`config.mk`:
```
export PLATFORM = ihp-sg13g2
export DESIGN_NAME = mult_div_unit
export DESIGN_NICKNAME = d
export VERILOG_FILES = /design/src/rtl/mult_div_unit.sv
export SDC_FILE = /design/constraint.sdc
export NUM_CORES = 1
export LEC_CHECK = 0
export BUFFER_PORTS_ARGS = -buffer_cell sg13g2_buf_4
export CAP_MARGIN = 20
export CORE_MARGIN = 20
export CORE_UTILIZATION = 46
export CTS_CLUSTER_SIZE = 4
export DETAILED_ROUTE_END_ITERATION = 10
export PLACE_DENSITY = 0.7
export SYNTH_ARGS = -nofsm -noshare
export SYNTH_HDL_FRONTEND = slang
export SYNTH_SLANG_ARGS = --single-unit
```
`constraint.sdc`:
```
create_clock -name clk -period 5.95 [get_ports clk]
set_input_delay 0.2975 -clock clk [delete_from_list [all_inputs] [get_ports clk]]
set_output_delay 0.2975 -clock clk [all_outputs]
set_load 0.005 [all_outputs]
```
`src/rtl/mult_div_unit.sv`:
```
// mult_div_unit: iterative radix-2 MULT/MULTU/DIV/DIVU unit with HI/LO registers.
// Divide hardware is built only when MDU_DIV_EN is defined.
module mult_div_unit #(
  parameter int WIDTH = 32
) (
  input  logic             clk,
  input  logic             rst,
  input  logic             start,
  input  logic             op_div,
  input  logic             is_signed,
  input  logic [WIDTH-1:0] in_a,
  input  logic [WIDTH-1:0] in_b,
  output logic             busy,
  output logic             done,
  output logic             div_by_zero,
  output logic [WIDTH-1:0] hi,
  output logic [WIDTH-1:0] lo
);
  localparam int CW = $clog2(WIDTH);
  typedef enum logic [1:0] {IDLE, CALC, FIX, DONE} state_t;
  state_t state;
  logic [CW-1:0] cnt;
  logic [2*WIDTH:0] acc, mul_nxt, nxt;
  logic [WIDTH-1:0] opd, ma, mb;
  logic [WIDTH:0] sum;
  logic [2*WIDTH-1:0] prod, res;
  logic ps, sa, sb;
  assign sa = is_signed & in_a[WIDTH-1];
  assign sb = is_signed & in_b[WIDTH-1];
  assign ma = sa ? -in_a : in_a;
  assign mb = sb ? -in_b : in_b;
  // acc holds {carry, partial sum, remaining multiplier bits}
  assign sum = acc[2*WIDTH:WIDTH] + {1'b0, {WIDTH{acc[0]}} & opd};
  assign mul_nxt = {1'b0, sum, acc[WIDTH-1:1]};
  assign prod = ps ? -acc[2*WIDTH-1:0] : acc[2*WIDTH-1:0];
`ifdef MDU_DIV_EN
  logic op, rs;
  logic [WIDTH:0] sh, diff;
  logic [2*WIDTH:0] div_nxt;
  logic [WIDTH-1:0] rem, quo;
  // acc holds {0, partial remainder, dividend bits shifting into quotient}
  assign sh = {acc[2*WIDTH-1:WIDTH], acc[WIDTH-1]};
  assign diff = sh - {1'b0, opd};
  assign div_nxt = {1'b0, diff[WIDTH] ? sh[WIDTH-1:0] : diff[WIDTH-1:0], acc[WIDTH-2:0], ~diff[WIDTH]};
  assign rem = rs ? -acc[2*WIDTH-1:WIDTH] : acc[2*WIDTH-1:WIDTH];
  assign quo = ps ? -acc[WIDTH-1:0] : acc[WIDTH-1:0];
  assign nxt = op ? div_nxt : mul_nxt;
  assign res = div_by_zero ? acc[2*WIDTH-1:0] : op ? {rem, quo} : prod;
`else
  assign nxt = mul_nxt;
  assign res = prod;
`endif
  always_ff @(posedge clk) begin
    if (rst) begin
      state <= IDLE;
      busy <= 1'b0;
      done <= 1'b0;
      div_by_zero <= 1'b0;
      hi <= '0;
      lo <= '0;
    end else begin
      done <= 1'b0;
      case (state)
        CALC: begin
          acc <= nxt;
          cnt <= cnt + 1'b1;
          if (cnt == CW'(WIDTH-1)) state <= FIX;
        end
        FIX: begin
          {hi, lo} <= res;
          done <= 1'b1;
          state <= DONE;
        end
        default: if (start) begin
          busy <= 1'b1;
          div_by_zero <= 1'b0;
          cnt <= '0;
          ps <= sa ^ sb;
          state <= CALC;
          acc <= {{(WIDTH+1){1'b0}}, op_div ? ma : mb};
          opd <= op_div ? mb : ma;
`ifdef MDU_DIV_EN
          op <= op_div;
          rs <= sa;
          if (op_div && in_b == '0) begin
            div_by_zero <= 1'b1;
            acc <= {1'b0, in_a, {WIDTH{1'b1}}};
            state <= FIX;
          end
`else
          if (op_div) begin
            done <= 1'b1;
            state <= DONE;
          end
`endif
        end else begin
          busy <= 1'b0;
          state <= IDLE;
        end
      endcase
    end
  end
endmodule

```
Word-level counts from Yosys, hierarchy flattened
Index checks and enable logic that the tools add are counted.
{ "word_totals": {"register_bits": 171, "in_bits": 69, "output_inout_bits": 67, "elab_cells": 46} }
{ "classes": {"addsub": 5, "n_eq_ne": 4, "muxes": 17, "n_bitwise": 7, "reduce_logical": 4} }
{ "op_table": {"columns": ["op", "count"], "rows": [
  ["$pmux W65 S2", 1],
  ["$mux W32", 4],
  ["$mux W65", 1],
  ["$mux W64", 1],
  ["$neg A32 Y32", 2],
  ["$neg A64 Y64", 1],
  ["$add A33 B32 Y33", 1],
  ["$and A32 B32 Y32", 1],
  ["$pmux W5 S2", 1],
  ["$mux W2", 3],
  ["$reduce_and A3 Y1", 2],
  ["$add A5 B1 Y5 const B", 1],
  ["$eq A5 B5 Y1 const B", 1],
  ["$mux W5", 1],
  ["$pmux W2 S2", 1],
  ["$mux W1", 3],
  ["$not A1 Y1", 3],
  ["$and A1 B1 Y1", 2],
  ["$eq A2 B1 Y1 const B", 1],
  ["$eq A2 B2 Y1 const B", 1],
  ["$ne A2 B2 Y1 const B", 1],
  ["$pmux W1 S2", 1],
  ["$reduce_bool A2 Y1", 1],
  ["$reduce_or A2 Y1", 1],
  ["$xor A1 B1 Y1", 1]
]} }

Depth between registers and ports, before layout
{ "logic_depth": {"depth_word": 5, "ltp_mapped": 18, "ltp_nobuf": 12} }

Worst setup path before layout
Ideal clock, no wire load.
{ "synth_path": {"kind": "input-to-reg", "from": "input in_a[0]", "to": "register acc[30]", "setup_time_ns": 0.122, "arrival_ns": 2.312, "t_required_ns": 5.828, "path_slack_ns": 3.516, "cell_stages": 18, "path_cell_list": "buf_2 nor4_2 and4_1 buf_2 nand4_1 buf_1 or4_1 buf_2 or3_1 buf_2 or3_1 buf_4 nor3_1 nor2_1 xor2_1 mux2_1 mux2_1 mux2_1"} }
{ "synth_via": {"elab_chain_cells": 5} }
{ "synth_lines": {"columns": ["element", "line_no", "source"], "rows": [
  ["start, declared", "11", "input logic [WIDTH-1:0] in_a,"],
  ["$neg A32 Y32", "30", "assign ma = sa ? -in_a : in_a;"],
  ["$mux W32", "30", null],
  ["$mux W32", "80", "acc <= {{(WIDTH+1){1'b0}}, op_div ? ma : mb};"],
  ["$mux W65", "74", "default: if (start) begin"],
  ["$pmux W65 S2", "63", "case (state)"],
  ["end signal, assigned", "65", "acc <= nxt;"],
  ["end signal, assigned", "80", null],
  ["end, declared", "23", "logic [2*WIDTH:0] acc, mul_nxt, nxt;"]
]} }
No other way between the ends. The select of a mux whose other input is x is not followed.
A chain may end at the register's enable or synchronous reset.

Worst setup path in the final report
{ "layout_path": {"from": "register acc[0]", "to": "register acc[62]"} }
{ "layout_via": {"elab_chain_cells": 3} }
{ "layout_lines": {"columns": ["element", "line_no", "source"], "rows": [
  ["$and A32 B32 Y32", "33", "assign sum = acc[2*WIDTH:WIDTH] + {1'b0, {WIDTH{acc[0]}} & opd};"],
  ["$add A33 B32 Y33", "33", null],
  ["$pmux W65 S2", "63", null]
]} }
No other way between the ends.

==> out/results.ini <==
[floorplanning]
design.core.area_um2 = 51000
num_io_pins = 136
start_util_pct = 47.2
die-height_um = 269
nWellTaps = 0
rows = 59
dieWidth_um = 269
dieArea_um2 = 72200

[timing]
tightestPinTransition_ns = 0.411
fmax_mhz = 360
setup-tns-final_ns = 0
final-hold-violation-count = 0
final.period_utilization_pct = 46.7
skew_ns = 0.0240
maxSlewViolCount = 0
fin_hold_ws_ns = 0.127
rsz0062_at_grt = false
period_needed_ns = 2.78
setup_viol = 0
fanout_violations = 1
max_slew_margin_pct = 83.6

[logic_synthesis]
yosys.area.top_type = dfrbpq_1
yosysSeqAreaShare_pct = 34.6
synth-xor-area-share_pct = 11.2
synth_most_common_cell = o21ai_1
synth_comb_area_leader = simple AND/OR/NAND/NOR gates
synth_flop_cell = dfrbpq_1
ys_ff_latch = 170
syn_area_per_cell_um2 = 13.0
syn-cell-area_um2 = 24100
synth_top_area_share_pct = 34.6
syn_inst = 1853
synth.area.mux_share_pct = 2.34
synthTopCellsByCount = o21ai_1, nand2_1, buf_1, nor2_1, dfrbpq_1
synth_compound_area_share_pct = 17.2
ys_types = 34
yosys_warnings = 1
synthTopCellsByArea = dfrbpq_1, o21ai_1, xnor2_1
synth_simple_gate_area_share_pct = 24.9

[clocking]
cts_resized = 0
clkSinkCount = 170
post_cts.repair.setup_buffers = 0
cts-htree-levels = 5
clk-insertion-delay-late_ns = 0.38
path_clk_slew_ns = 0.03
cts_tree = done
clockBufferDepth = 3
cts_root_buf = buf_8
cts_hold_buf = 0
numCtsBuffers = 49

[place]
gp_congestion = 0.568
io_buffers = 134
place_inst = 2069
dp_hpwl_um = 46200

[detailed_routing]
dr_total_vias = 12815
wl_um = 55600
drtPass1Iterations = 4
drcViolationCount = 0
drtAntennaViolNets = 0
wire_per_inst_um = 26.1
drt_iter0_markers = 699
viasPerCell = 6.02

[power]
peakVddDrop_uv = 2900
power_uw = 4830
power_density_nw_per_um2 = 172
power_leakage_uw = 1.58

[setup_path]
crit_chain = buf_1, buf_1, buf_1, nand2_1, xnor2_1, nand2b_1, a221oi_1, nand3_1, o21ai_1, a21oi_1, a21oi_1, a21oi_1, o21ai_1, nand4_1, nand4_1
path_class = flip-flop to flip-flop
startpoint_type = flip-flop
critPathSlowestCell = o21ai_1
r2r_start = acc[0]
cp.arrival_ns = 3.02
crit_family = compound AO/OA/AOI/OAI gates
cp.required_ns = 6.19
path_buf_inv = 3
end_kind = flip-flop
cpPeakStageDelay_ns = 0.30
path_max_fanout = 8
crit_start = acc[0]

[finish]
drive_above_1_share_pct = 9.07
seq_area_um2 = 8330
post-route-util_pct = 55.0
finalNonFillerCells = 2128
diodes = 0
multi_input_area_um2 = 13400
fillers = 2923
layout.nets = 2189
area_delta_synth_final_pct = 16.4

[grt]
grt_pass1_wl_um = 85300
grt.total_usage_pct = 10.0
antenna_found_initial = 0
grt_pass1_vias = 12413
grt-ovfl-total = 0
grt_max_degree = 17

[outcome]
violations = fanout limit
status = finished with violations

[hold_path]
hp-class = input port to flip-flop
min_from = start

[flow_run]
drv_cap = 0

## worst min-delay path, cell delays in order
cell,delay [ns]
buf_4,0.06
nand3_1,0.04
a21oi_1,0.06
## kinds of logic after synthesis
kind of cell,Yosys count
other,2
muxes,31
buffers and inverters,323
AOI/OAI and AO/OA,433
and+or+nand+nor,709
DFF,170
xor gates and xnor gates,185
## cell type report
class | instances | area share [%]
Tie cell | 171 | 4.43
Clock buffer | 49 | 5.37
Timing Repair Buffer | 286 | 10.9
Clock inverter | 10 | 0.194
Sequential cell | 170 | 29.7
Multi-Input combinational cell | 1358 | 47.8
Inverter | 84 | 1.63
## path summary, 6_finish.rpt
kind	end	slack, ns	cells after the start
min	busy	0.13	3
max	acc[62]	3.17	15
min reg2reg	hi[27]	0.28	2
max reg2reg	acc[62]	3.17	15
## state kept, by name, indices dropped and copies added (netlist names)
signal  cells
acc        64
hi         32
lo         32
opd        32
cnt         5
state       2
busy        1
done        1
ps          1
## cell usage in the layout, fill, tap and decap left out
cell type	count
nand2b_2	1
and2_1	31
xor2_1	69
o21ai_1	228
tielo	1
or3_1	10
xnor2_1	116
nand2_1	224
dfrbpq_1	170
or4_1	7
or2_1	35
nor2_1	193
buf_1	152
nand2_2	2
inv_1	94
a221oi_1	16
buf_4	134
and4_1	3
a22oi_1	42
nand2b_1	23
nor2b_1	16
buf_8	33
a21oi_1	130
nor4_2	7
mux2_1	31
nand4_1	16
and3_1	10
buf_16	16
nor4_1	21
a21o_1	17
nand3b_1	6
nand3_1	37
tiehi	170
nor3_1	67
## metrics by stage
stage	area (µm²)	setup slack (ns)
floorplan	25300	3.52
global placement	26500	3.27
detailed placement	26500	3.18
CTS	28000	3.17
global route	28000	2.93
finish	28000	3.17
## power breakdown
| part | internal (µW) | switching [µW] | total, µW |
|---|---|---|---|
| logic | 587 | 827 | 1410 |
| clock network | 803 | 400 | 1200 |
| registers | 1940 | 271 | 2210 |
| total | 3330 | 1500 | 4830 |
## layer usage
metal | track usage (%) | part of all wire, % | wire length [µm] | up-vias
Metal2 | 25.9 | 53 | 29700 | 5809
Metal3 | 15.0 | 42 | 23100 | 399
Metal1 | - | - | - | 6603
Metal5 | 0 | 0.050 | 28 | -
Metal4 | 0.434 | 4.9 | 2710 | 4
(Power assumes the default switching activity.)
